$ cat src/rtl/pfu_lut_pair_cfg_if.sv
// rtl/pfu_lut_pair_cfg_if.sv - bit-serial LUT configuration port (optional CFG_DOUT under PFU_LUT_READBACK_EN)
interface pfu_lut_pair_cfg_if;
    logic CFG_START;
    logic CFG_ABORT;
    logic CFG_DIN;
    logic CFG_VALID;
    logic CFG_READY;
    logic CFG_DONE;
`ifdef PFU_LUT_READBACK_EN
    logic CFG_DOUT;

    modport master (
        output CFG_START, CFG_ABORT, CFG_DIN, CFG_VALID,
        input  CFG_READY, CFG_DONE, CFG_DOUT
    );
    modport slave (
        input  CFG_START, CFG_ABORT, CFG_DIN, CFG_VALID,
        output CFG_READY, CFG_DONE, CFG_DOUT
    );
`else
    modport master (
        output CFG_START, CFG_ABORT, CFG_DIN, CFG_VALID,
        input  CFG_READY, CFG_DONE
    );
    modport slave (
        input  CFG_START, CFG_ABORT, CFG_DIN, CFG_VALID,
        output CFG_READY, CFG_DONE
    );
`endif
endinterface

$ cat src/rtl/pfu_lut_pair_cfg.sv
// rtl/pfu_lut_pair_cfg.sv - dual K-input LUT with serial reload and atomic commit (readback: PFU_LUT_READBACK_EN)
module pfu_lut_pair_cfg #(
    parameter int                   LUT_K  = 4,
    parameter logic [2**LUT_K-1:0]  INIT_A = '0,
    parameter logic [2**LUT_K-1:0]  INIT_B = '0
) (
    input  logic               CLK,
    input  logic               RSTN,
    input  logic [LUT_K-1:0]   LUT_IN,
    output logic               ALUT,
    output logic               BLUT,
    pfu_lut_pair_cfg_if.slave  cfg
);
    localparam int N = 2**LUT_K;
    localparam logic [LUT_K:0] LAST = (LUT_K+1)'(N-1);

    typedef enum logic [1:0] {IDLE, LOAD_A, LOAD_B, COMMIT} state_t;

    state_t             r_state;
    logic [LUT_K:0]     r_cnt;
    logic [N-1:0]       r_stg_a;
    logic [N-1:0]       r_stg_b;
    logic [N-1:0]       r_act_a;
    logic [N-1:0]       r_act_b;
    logic               r_alut;
    logic               r_blut;

    state_t             w_state_nxt;
    logic [LUT_K:0]     w_cnt_nxt;
    logic               w_ready;
    logic               w_done;
    logic               w_wr_a;
    logic               w_wr_b;
    logic               w_commit;
    logic [LUT_K-1:0]   w_idx;

    // cnt never exceeds N-1 while loading, so its low bits are the table index
    assign w_idx = r_cnt[LUT_K-1:0];

    // state and bit counter registers
    always_ff @(posedge CLK) begin
        if (!RSTN) begin
            r_state <= IDLE;
            r_cnt   <= '0;
        end else begin
            r_state <= w_state_nxt;
            r_cnt   <= w_cnt_nxt;
        end
    end

    // next-state, handshake and write strobes; abort takes priority over a final transfer
    always_comb begin
        w_state_nxt = r_state;
        w_cnt_nxt   = r_cnt;
        w_ready     = 1'b0;
        w_done      = 1'b0;
        w_wr_a      = 1'b0;
        w_wr_b      = 1'b0;
        w_commit    = 1'b0;
        case (r_state)
            IDLE: begin
                if (cfg.CFG_START) begin
                    w_state_nxt = LOAD_A;
                    w_cnt_nxt   = '0;
                end
            end
            LOAD_A: begin
                w_ready = 1'b1;
                if (cfg.CFG_ABORT) begin
                    w_state_nxt = IDLE;
                    w_cnt_nxt   = '0;
                end else if (cfg.CFG_VALID) begin
                    w_wr_a = 1'b1;
                    if (r_cnt == LAST) begin
                        w_state_nxt = LOAD_B;
                        w_cnt_nxt   = '0;
                    end else begin
                        w_cnt_nxt = r_cnt + 1'b1;
                    end
                end
            end
            LOAD_B: begin
                w_ready = 1'b1;
                if (cfg.CFG_ABORT) begin
                    w_state_nxt = IDLE;
                    w_cnt_nxt   = '0;
                end else if (cfg.CFG_VALID) begin
                    w_wr_b = 1'b1;
                    if (r_cnt == LAST) begin
                        w_state_nxt = COMMIT;
                        w_cnt_nxt   = '0;
                    end else begin
                        w_cnt_nxt = r_cnt + 1'b1;
                    end
                end
            end
            COMMIT: begin
                w_done      = 1'b1;
                w_commit    = 1'b1;
                w_state_nxt = IDLE;
            end
            default: begin
                w_state_nxt = IDLE;
                w_cnt_nxt   = '0;
            end
        endcase
    end

    // staging shift-in; contents only matter once a full load reaches COMMIT
    always_ff @(posedge CLK) begin
        if (!RSTN) begin
            r_stg_a <= '0;
            r_stg_b <= '0;
        end else begin
            if (w_wr_a) r_stg_a[w_idx] <= cfg.CFG_DIN;
            if (w_wr_b) r_stg_b[w_idx] <= cfg.CFG_DIN;
        end
    end

    // active tables swap together so the mux never sees A and B from different loads
    always_ff @(posedge CLK) begin
        if (!RSTN) begin
            r_act_a <= INIT_A;
            r_act_b <= INIT_B;
        end else if (w_commit) begin
            r_act_a <= r_stg_a;
            r_act_b <= r_stg_b;
        end
    end

    // registered LUT evaluation, every cycle regardless of load state
    always_ff @(posedge CLK) begin
        if (!RSTN) begin
            r_alut <= 1'b0;
            r_blut <= 1'b0;
        end else begin
            r_alut <= r_act_a[LUT_IN];
            r_blut <= r_act_b[LUT_IN];
        end
    end

    assign ALUT          = r_alut;
    assign BLUT          = r_blut;
    assign cfg.CFG_READY = w_ready;
    assign cfg.CFG_DONE  = w_done;

`ifdef PFU_LUT_READBACK_EN
    // readback of the outgoing table at the index currently being replaced
    always_comb begin
        cfg.CFG_DOUT = 1'b0;
        case (r_state)
            LOAD_A:  cfg.CFG_DOUT = r_act_a[w_idx];
            LOAD_B:  cfg.CFG_DOUT = r_act_b[w_idx];
            default: cfg.CFG_DOUT = 1'b0;
        endcase
    end
`endif
endmodule
$ cat src/flat_wrapper.sv
// flat-port wrapper written by rule: the top's interface ports become plain ports
module pfu_lut_pair_cfg_flat 
#(
    parameter int                   LUT_K  = 4,
    parameter logic [2**LUT_K-1:0]  INIT_A = '0,
    parameter logic [2**LUT_K-1:0]  INIT_B = '0
)
  (CLK, RSTN, LUT_IN, ALUT, BLUT, cfg_CFG_START, cfg_CFG_ABORT, cfg_CFG_DIN, cfg_CFG_VALID, cfg_CFG_READY, cfg_CFG_DONE);
  pfu_lut_pair_cfg_if cfg_i ();
  input  logic CLK;
  input  logic RSTN;
  input  logic [LUT_K-1:0] LUT_IN;
  output logic ALUT;
  output logic BLUT;
  input wire logic [$bits(cfg_i.CFG_START)-1:0] cfg_CFG_START;
  input wire logic [$bits(cfg_i.CFG_ABORT)-1:0] cfg_CFG_ABORT;
  input wire logic [$bits(cfg_i.CFG_DIN)-1:0] cfg_CFG_DIN;
  input wire logic [$bits(cfg_i.CFG_VALID)-1:0] cfg_CFG_VALID;
  output wire logic [$bits(cfg_i.CFG_READY)-1:0] cfg_CFG_READY;
  output wire logic [$bits(cfg_i.CFG_DONE)-1:0] cfg_CFG_DONE;
  assign cfg_i.CFG_START = cfg_CFG_START;
  assign cfg_i.CFG_ABORT = cfg_CFG_ABORT;
  assign cfg_i.CFG_DIN = cfg_CFG_DIN;
  assign cfg_i.CFG_VALID = cfg_CFG_VALID;
  assign cfg_CFG_READY = cfg_i.CFG_READY;
  assign cfg_CFG_DONE = cfg_i.CFG_DONE;
  pfu_lut_pair_cfg #(.LUT_K(LUT_K), .INIT_A(INIT_A), .INIT_B(INIT_B)) u_core (.CLK(CLK), .RSTN(RSTN), .LUT_IN(LUT_IN), .ALUT(ALUT), .BLUT(BLUT), .cfg(cfg_i));
endmodule
$ cat config.mk
export PLATFORM = ihp-sg13g2
export DESIGN_NAME = pfu_lut_pair_cfg_flat
export DESIGN_NICKNAME = d
export VERILOG_FILES = /design/src/rtl/pfu_lut_pair_cfg_if.sv /design/src/rtl/pfu_lut_pair_cfg.sv /design/src/flat_wrapper.sv
export SDC_FILE = /design/constraint.sdc
export NUM_CORES = 1
export LEC_CHECK = 0
export BUFFER_PORTS_ARGS = -buffer_cell sg13g2_buf_2
export CORE_UTILIZATION = 35
export CTS_CLUSTER_SIZE = 8
export DETAILED_ROUTE_END_ITERATION = 6
export PLACE_DENSITY = 0.48
export SETUP_SLACK_MARGIN = 0.15
export SYNTH_ARGS = -nofsm -noshare
export SYNTH_HDL_FRONTEND = slang
export SYNTH_SLANG_ARGS = --single-unit
$ cat constraint.sdc
create_clock -name CLK -period 1.1 [get_ports CLK]
set_input_delay 0 -clock CLK [delete_from_list [all_inputs] [get_ports CLK]]
set_output_delay 0 -clock CLK [all_outputs]
set_load 0.01 [all_outputs]
==> results of run 1 <==
==> layer usage <==
layer,routed length [um],GRT usage [%]
Metal2,6670,13.9
Metal3,5610,9.35
Metal4,396,0.233
Metal5,6,0
==> cells in the mapped netlist, types with 2 or more instances <==
master and count:
nand2b_1 11, a21o_1 2, nor4_1 8, buf_4 2, and2_1 34, dfrbpq_1 73
inv_1 7, nand4_1 27, a21oi_1 39, or2_1 2, nor2b_2 5, mux2_1 32
nand2_1 73, and3_1 2, buf_8 6, nor2b_1 3, nor2_1 7, buf_1 14
mux4_1 6, nand3_1 5, buf_2 11, nor3_1 7, a22oi_1 5, o21ai_1 7
==> kinds of logic after synthesis <==
| family | after synthesis | share of synthesized area [%] |
|---|---|---|
| compound gates | 53 | 7.12 |
| simple gates | 189 | 24.1 |
| other cells | 1 | 0.104 |
| mux | 38 | 11.6 |
| flops | 73 | 51.2 |
| buf+inv | 40 | 5.87 |
==> cell type report <==
| class | instances | area (um2) | area share, % |
|---|---|---|---|
| clock buffers | 17 | 749 | 8.11 |
| clock inverters | 7 | 38.1 | 0.412 |
| inverters | 7 | 43.5 | 0.471 |
| multi-input cells | 280 | 3110 | 33.7 |
| flip-flops and latches | 73 | 3590 | 38.8 |
| tie cells | 73 | 530 | 5.73 |
| repair buffers | 102 | 1180 | 12.8 |
==> power by group through the flow <==
stage / Combinational, uW / Sequential, uW / Clock [uW]
after floorplan: 158 / 3640 / 0
after global placement: 206 / 3640 / 0
after detailed placement: 205 / 3640 / 0
after CTS: 230 / 3610 / 3180
after global routing: 269 / 3610 / 3290
final: 243 / 3610 / 3100
==> sequential cells by signal, indices dropped and copies added, names as in the netlist <==
signal	flops
u_core.r_act_a	16
u_core.r_act_b	16
u_core.r_stg_a	16
u_core.r_stg_b	16
u_core.r_cnt	5
u_core.r_state	2
u_core.ALUT	1
u_core.BLUT	1
==> how the worst max path moves through the flow <==
stage	depth (start not counted)	from	to	slack, ns
5_1_grt	5	u_core.r_state[0]	u_core.r_stg_a[14]	-0.008
3_5_place_dp	5	u_core.r_cnt[2]	u_core.r_stg_b[7]	-0.01
2_1_floorplan	6	u_core.r_state[1]	u_core.r_stg_b[10]	0.12
4_1_cts	5	u_core.r_cnt[0]	u_core.r_stg_a[10]	0.06
6_report	6	u_core.r_cnt[0]	u_core.r_stg_a[6]	0.04
3_3_place_gp	5	u_core.r_cnt[2]	u_core.r_stg_b[7]	-0.03
==> timing repair <==
action                                  4_1_cts  5_1_grt
endpoints found under the hold margin         4        0
gates cloned                                  0        0
hold buffers                                  4        0
setup buffers                                20       14
resized for setup                            30       33
pin swaps                                    12       16
endpoints found under the setup margin       56       59
==> critical path, cell delays in order, from the launching register on <==
cell and delay (ns):
dfrbpq_2 0.21, buf_8 0.09, nor2b_2 0.12, buf_1 0.12, nand4_1 0.16, mux2_1 0.17, and2_1 0.08
==> per-stage QoR <==
stage,util [%],total power (uW),hold WS (ns),area [um2]
2_1_floorplan,-,3790,0.129,7540
5_1_grt,48.3,7160,0.00480,9240
4_1_cts,46.5,7020,0.00663,8900
3_5_place_dp,40.3,3840,0.180,7700
6_report,48.3,6950,0.0171,9240
3_3_place_gp,40.3,3840,0.178,7700
==> flow_summary.ini, run 1 <==
[pwr]
max-vdd-ir-drop_mv = 14.8
pwr-share-clk_pct = 44.6
leakagePower_uw = 0.678
pwr_density_cell_nw_per_um2 = 752
swShare_pct = 15.2
p_comb_share_pct = 3.5
p_sw_uw = 1050
internal_power_uw = 5890
pwr-share-seq_pct = 51.9

[cells_and_area]
fillers = 1098
final_cell_mix = tiehi (73), nand2_1 (69), dfrbpq_1 (67), buf_1 (53), a21oi_1 (38)
areaGrowthSynthToFinish_pct = 32.4
n_antenna_cell = 0
final_common_cell = tiehi
final_cells = 559
drive_gt1_share_pct = 17.2
finalNetCount = 564

[sta]
period_share_pct = 96.4
drv_fanout = 1
setup_viol = 0
drv_slew = 0
clock_skew_ns = 0.00707
maxClockFrequency_mhz = 943
rsz0062_at_grt = true
hold_viol = 0
slew_headroom_pct = 90.4
setup-tns-final_ns = 0
timing.final.crit_period_ns = 1.06
tightest_slew_ns = 0.241
setup_ws_ns = 0.0398

[floorplanning]
ioPinCount = 14
die_w_um = 176
taps = 0
row_count = 36
fp.coreArea_um2 = 19100
die_area_um2 = 31100
start_util_pct = 36.5
die_h_um = 176

[clock_tree]
clk_pin_slew_ns = 0.03
clk_latency_ns = 0.29
tritoncts = done
clock-sinks = 73
cts_made_buffers = 17
cts-root-buf = buf_8
cts_buffer_depth = 2
htree_num_levels = 4

[yosys]
seq_area_frac_synth_pct = 51.2
synthesis.area_um2 = 6980
synth_top_cell_area_share_pct = 51.2
ys_seq_elements = 73
netlist_instances = 394
yosysTopAreaCell = dfrbpq_1
syn_avg_cell_area_um2 = 17.7
synth_area_leaders = dfrbpq_1 (51%), mux2_1 (8.3%), nand2_1 (7.6%)
yosys_most_used_dff = dfrbpq_1
yosys_warnings = 1
yosysUniqueCellTypes = 30

[routing]
drtPass1Iterations = 4
wl_um = 12700
wire_per_inst_um = 22.7
antenna_left = 0
vias = 3093
drt-initial-drc-count = 150
vias_per_cell = 5.53
drc = 0

[global_route]
grt_max_degree = 17
grt_pass1_vias = 3237
grt_pass1_wl_um = 20100
overflow = 0
antenna_found_initial = 0
grt_usage_pct = 5.76

[placement]
place_ws_ns = -0.0136
place_hpwl_um = 9430
io_buffers = 13
gp_congestion = 0.464
dpl.cell_count = 497

[critical_path]
cp_max_fo = 6
endpoint_kind = flop
r2r_end = u_core.r_stg_a[6]
regToRegStartpoint = u_core.r_cnt[0]
ff2ff_setup_slack_ns = 0.04
r2r_cells = 6
worstPathArrival_ns = 1.24
critical_path_class = flop to flop
cp-start-kind = flop
cp.required_ns = 1.28

[worst_hold_path]
hold_depth = 3
min_path_type = input port to flop
worstHoldEndpoint = u_core.r_state[0]
hp-start = RSTN

[status]
status = finished with violations
violations = max-fanout violations

[job]
drv_cap = 0
Power figures use the tool's default switching activity.
==> run 2, diff against run 1 <==
--- a/config.mk
+++ b/config.mk
@@ -6,10 +6,11 @@
 export NUM_CORES = 1
 export LEC_CHECK = 0
 export BUFFER_PORTS_ARGS = -buffer_cell sg13g2_buf_2
-export CORE_UTILIZATION = 35
+export CAP_MARGIN = 5
+export CORE_UTILIZATION = 61
 export CTS_CLUSTER_SIZE = 8
 export DETAILED_ROUTE_END_ITERATION = 6
-export PLACE_DENSITY = 0.48
+export PLACE_DENSITY = 0.79
 export SETUP_SLACK_MARGIN = 0.15
 export SYNTH_ARGS = -nofsm -noshare
 export SYNTH_HDL_FRONTEND = slang
==> run 2 against run 1 <==
The run still ends with max-fanout violations unresolved. Sequential power about the same. Core utilization increased by 33 points. Critical path depth is 1 lower. Largest cell class unchanged. Sequential cell count did not move. Total power is 18% lower. Clock skew shrank 0.0039 ns. Combinational power is 5% higher. Final cell count increased by 0.36%. Die area is 35% lower. Worst hold slack improved by 0.025 ns.
==> flow_summary.ini, run 2 (same netlist as run 1, synthesis figures left out) <==
[status]
status = finished with violations
violations = max-fanout violations

[critical_path]
cp_max_fo = 6
worstPathArrival_ns = 1.29
endpoint_kind = flop
critical_path_class = flop to flop
cp.required_ns = 1.31
cp-start-kind = flop

[sta]
slew_headroom_pct = 92.1
hold_viol = 0
timing.final.crit_period_ns = 1.08
rsz0062_at_grt = true
clock_skew_ns = 0.00318
drv_slew = 0
hold-worst-slack_ns = 0.0425
setup_ws_ns = 0.0218
setup-tns-final_ns = 0
period_share_pct = 98.0
maxClockFrequency_mhz = 927
setup_viol = 0
drv_fanout = 1
tightest_slew_ns = 0.199

[floorplanning]
die_h_um = 142
die_area_um2 = 20200
taps = 0
ioPinCount = 14
fp.coreArea_um2 = 10900
start_util_pct = 64.2
die_w_um = 142
row_count = 27

[global_route]
antenna_found_initial = 0
grt_pass1_vias = 3198
grt_pass1_wl_um = 19300
grt_max_degree = 17
grt_usage_pct = 8.47
overflow = 0

[routing]
drc = 0
antenna_left = 0
wire_per_inst_um = 22.4
wl_um = 12600
vias_per_cell = 5.80
drtPass1Iterations = 4
vias = 3256
drt-initial-drc-count = 200

[cells_and_area]
final_cell_mix = tiehi (73), nand2_1 (69), dfrbpq_1 (67), buf_1 (57), a21oi_1 (38)
areaGrowthSynthToFinish_pct = 27.4
final_common_cell = tiehi
finalNetCount = 566
fillers = 404
drive_gt1_share_pct = 17.1
n_antenna_cell = 0

[clock_tree]
clock-sinks = 73
clk_pin_slew_ns = 0.03
cts_made_buffers = 17
htree_num_levels = 4
clk_latency_ns = 0.33
cts_buffer_depth = 2
tritoncts = done
cts-root-buf = buf_4

[job]
drv_cap = 0

[placement]
place_ws_ns = -0.0356
io_buffers = 13
place_hpwl_um = 8690
gp_congestion = 0.455

[pwr]
pwr_density_cell_nw_per_um2 = 639
max-vdd-ir-drop_mv = 7.85
leakagePower_uw = 0.187

[worst_hold_path]
min_path_type = input port to flop
-- run 2: cell count changes in the layout (fill, tap and decap cells not counted) --
cell,before,now
nor3_2,3,5
nor3_1,5,3
buf_1,53,57
buf_2,22,21
dlygate4sd3_1,4,7
nand2b_2,1,5
nand2b_1,11,7
buf_4,6,7
and2_2,1,0
and2_1,33,34
buf_16,18,2
buf_8,16,27
-- run 2: layer usage --
metal   track usage, %  wire, um
Metal5               0        37
Metal2            21.6      6790
Metal4           0.254       575
Metal3            13.0      5160
-- run 2: area by class of cell --
type / count / area, um2 / area share (%)
Multi-Input combinational cell: 280 / 3140 / 35.4
Clock inverter: 7 / 38.1 / 0.429
Sequential cell: 73 / 3590 / 40.3
Clock buffer: 17 / 392 / 4.41
Timing Repair Buffer: 104 / 1160 / 13.0
Tie cell: 73 / 530 / 5.96
Inverter: 7 / 43.5 / 0.490
-- run 2: worst paths after layout --
path	startpoint	to	slack, ns	cells past startpoint
worst max-delay path	u_core.r_state[1]	u_core.r_stg_b[14]	0.02	5
worst min-delay path	cfg_CFG_ABORT	u_core.r_state[1]	0.04	3
worst max register to register	u_core.r_state[1]	u_core.r_stg_b[14]	0.02	5
worst min register to register	u_core.r_act_b[8]	u_core.r_act_b[8]	0.30	2
-- run 2: power breakdown --
group | internal (uW) | switching (uW) | total [uW]
logic | 108 | 147 | 255
registers | 3600 | 4.22 | 3600
clock network | 1110 | 711 | 1820
total | 4820 | 862 | 5680
-- run 2: metrics by stage --
step | utilization [%] | area, um2 | power, uW | cells
detailed placement | 70.7 | 7690 | 3840 | 497
finish | 81.7 | 8890 | 5680 | 561
global placement | 70.7 | 7690 | 3830 | 497
floorplan | - | 7540 | 3790 | 466
CTS | 78.5 | 8540 | 5670 | 543
global route | 81.7 | 8890 | 5840 | 561
-- run 2: what timing repair did --
item | CTS | global route
setup endpoints to repair | 70 | 67
cloned | 0 | 0
hold endpoints to repair | 5 | 2
pin swaps | 7 | 14
gates resized for setup | 34 | 30
setup buffers | 17 | 16
hold buffers | 5 | 2
-- run 2: worst max-delay path: stages, from the launching register on --
cell	delay, ns
dfrbpq_2	0.21
nor2b_2	0.17
buf_2	0.12
nand4_1	0.18
mux2_1	0.19
and2_1	0.09
==> run 3, diff against run 2 <==
--- a/config.mk
+++ b/config.mk
@@ -7,10 +7,10 @@
 export LEC_CHECK = 0
 export BUFFER_PORTS_ARGS = -buffer_cell sg13g2_buf_2
 export CAP_MARGIN = 5
-export CORE_UTILIZATION = 61
+export CORE_UTILIZATION = 65
 export CTS_CLUSTER_SIZE = 8
 export DETAILED_ROUTE_END_ITERATION = 6
-export PLACE_DENSITY = 0.79
+export PLACE_DENSITY = 0.83
 export SETUP_SLACK_MARGIN = 0.15
 export SYNTH_ARGS = -nofsm -noshare
 export SYNTH_HDL_FRONTEND = slang
==> constraint.sdc (replaced) <==
create_clock -name CLK -period 1.3 [get_ports CLK]
set_input_delay 0 -clock CLK [delete_from_list [all_inputs] [get_ports CLK]]
set_output_delay 0 -clock CLK [all_outputs]
set_load 0.01 [all_outputs]
==> run 3 against run 2 <==
The flow still finishes with violations (max-fanout violations). Core utilization down 3.5 points. Worst hold slack lost 0.014 ns. Sequential cell count unchanged. Combinational power is 25% lower. Setup slack better by 0.18 ns. Total power is 16% lower. Final area shrank 7.2%. Wire length decreased by 9.8%. Die area decreased by 4.7%. Non-clock buffer count fell by 30.
==> flow_summary.ini, run 3 (same netlist as run 1, synthesis figures left out) <==
[status]
status = finished with violations
violations = max-fanout violations

[sta]
slew_headroom_pct = 89.6
setup-tns-final_ns = 0
clock_skew_ns = 0.00319
hold_viol = 0
tightest_slew_ns = 0.260
drv_fanout = 1
setup_ws_ns = 0.203
hold-worst-slack_ns = 0.0286
drv_slew = 0
timing.final.crit_period_ns = 1.10
period_share_pct = 84.4
maxClockFrequency_mhz = 911
rsz0062_at_grt = true
setup_viol = 0

[critical_path]
regToRegStartpoint = u_core.r_cnt[2]
worstPathArrival_ns = 1.32
endpoint_kind = flop
ff2ff_setup_slack_ns = 0.20
r2r_end = u_core.r_stg_b[7]
cp_max_fo = 6
slowest_delay_ns = 0.25
r2r_cells = 5
cp_slowest_cell = dfrbpq_1
crit_family = simple AND/OR/NAND/NOR gates
cp_cell_sequence = buf_1 > nand2b_1 > nor4_1 > mux2_1 > and2_1
cp-start-kind = flop
critical_path_class = flop to flop
cp.required_ns = 1.52
critPathBufInv = 1

[routing]
vias_per_cell = 5.79
wl_um = 11300
drt-initial-drc-count = 213
highest_layer = Metal5
wire_per_inst_um = 21.4
wl_metal4_um = 380
dr_wl_metal3_um = 4670
drc = 0
vias = 3073
antenna_left = 0
wl_metal2_um = 6290
drtPass1Iterations = 4

[job]
drv_cap = 0

[floorplanning]
start_util_pct = 66.3
row_count = 27
die_h_um = 139
fp.coreArea_um2 = 10500
ioPinCount = 14
die_area_um2 = 19200
taps = 0
die_w_um = 139

[clock_tree]
cts_made_buffers = 17
htree_num_levels = 4
clk_pin_slew_ns = 0.03
cts_buffer_depth = 2
clock-sinks = 73
cts-root-buf = buf_4
clk_latency_ns = 0.33
tritoncts = done

[global_route]
overflow = 0
grt_max_degree = 17
grt_pass1_wl_um = 18300
grt_usage_pct = 8.45
antenna_found_initial = 0
grt_pass1_vias = 2964

[pwr]
pwr_density_cell_nw_per_um2 = 579
max-vdd-ir-drop_mv = 6.06
leakagePower_uw = 0.190

[worst_hold_path]
hp-start = LUT_IN[2]
hold_depth = 4
worstHoldEndpoint = u_core.BLUT
min_path_type = input port to flop

[cells_and_area]
fillers = 433
n_antenna_cell = 0
final_common_cell = tiehi
area.sequential_um2 = 3580
final_cell_mix = tiehi (73), nand2_1 (72), dfrbpq_1 (70), buf_1 (45), a21oi_1 (39)
finalNetCount = 536
drive_gt1_share_pct = 10.2
multi_input_area_um2 = 3010
areaGrowthSynthToFinish_pct = 18.1

[placement]
io_buffers = 13
gp_congestion = 0.454
place_ws_ns = 0.149
place_hpwl_um = 8480
## run 3: cell count changes in the layout (fill, tap and decap cells not counted), sizes merged
cell | previous run | this run
buf | 114 | 83
dlygate4sd3 | 7 | 8
## run 3: where the power goes
group | internal [uW] | switching (uW)
Clock | 943 | 590
Sequential | 3040 | 3.75
Combinational | 74.4 | 115
Total | 4060 | 709
## run 3: metrics by stage
step	total power [uW]	instances	util, %	area (um2)
after floorplan	3210	466	-	7500
after global placement	3240	489	71.8	7560
after detailed placement	3240	489	71.8	7560
after CTS	4790	522	77.3	8140
after global routing	4910	531	78.3	8250
final	4770	531	78.3	8250
## run 3: metal layers
| layer | global-route usage (%) | vias up |
|---|---|---|
| Metal4 | 0 | 3 |
| Metal1 | - | 1628 |
| Metal2 | 22.8 | 1358 |
| Metal3 | 12.4 | 84 |
| Metal5 | 0 | - |
## run 3: worst max path at each step
stage,cells after the start,slack (ns),startpoint,to
finish,5,0.20,u_core.r_cnt[2],u_core.r_stg_b[7]
global route,5,0.14,u_core.r_cnt[2],u_core.r_stg_b[7]
CTS,5,0.15,u_core.r_state[1],u_core.r_stg_b[5]
detailed placement,4,0.15,u_core.r_cnt[1],u_core.r_state[0]
global placement,4,0.17,u_core.r_cnt[1],u_core.r_stg_a[15]
floorplan,6,0.32,u_core.r_state[1],u_core.r_stg_b[10]
## run 3: area by class of cell
cell class | count | share of cell area (%)
tie cells | 73 | 6.42
inverters | 7 | 0.462
repair buffers | 74 | 7.99
multi-input cells | 280 | 36.5
clock inverters | 7 | 0.462
flip-flops and latches | 73 | 43.4
clock buffers | 17 | 4.75
## run 3: timing repair
| item | CTS | global route |
|---|---|---|
| endpoints found under the hold margin | 10 | 0 |
| hold buffers | 8 | 0 |
| pin swaps | 1 | 3 |
| setup endpoints to repair | 2 | 48 |
| setup buffers | 1 | 9 |
| resized for setup | 2 | 12 |
## run 3: worst reg2reg max path, stage delays in order (launching register included)
cell,delay [ns]
dfrbpq_1,0.25
buf_1,0.16
nand2b_1,0.14
nor4_1,0.17
mux2_1,0.20
and2_1,0.07
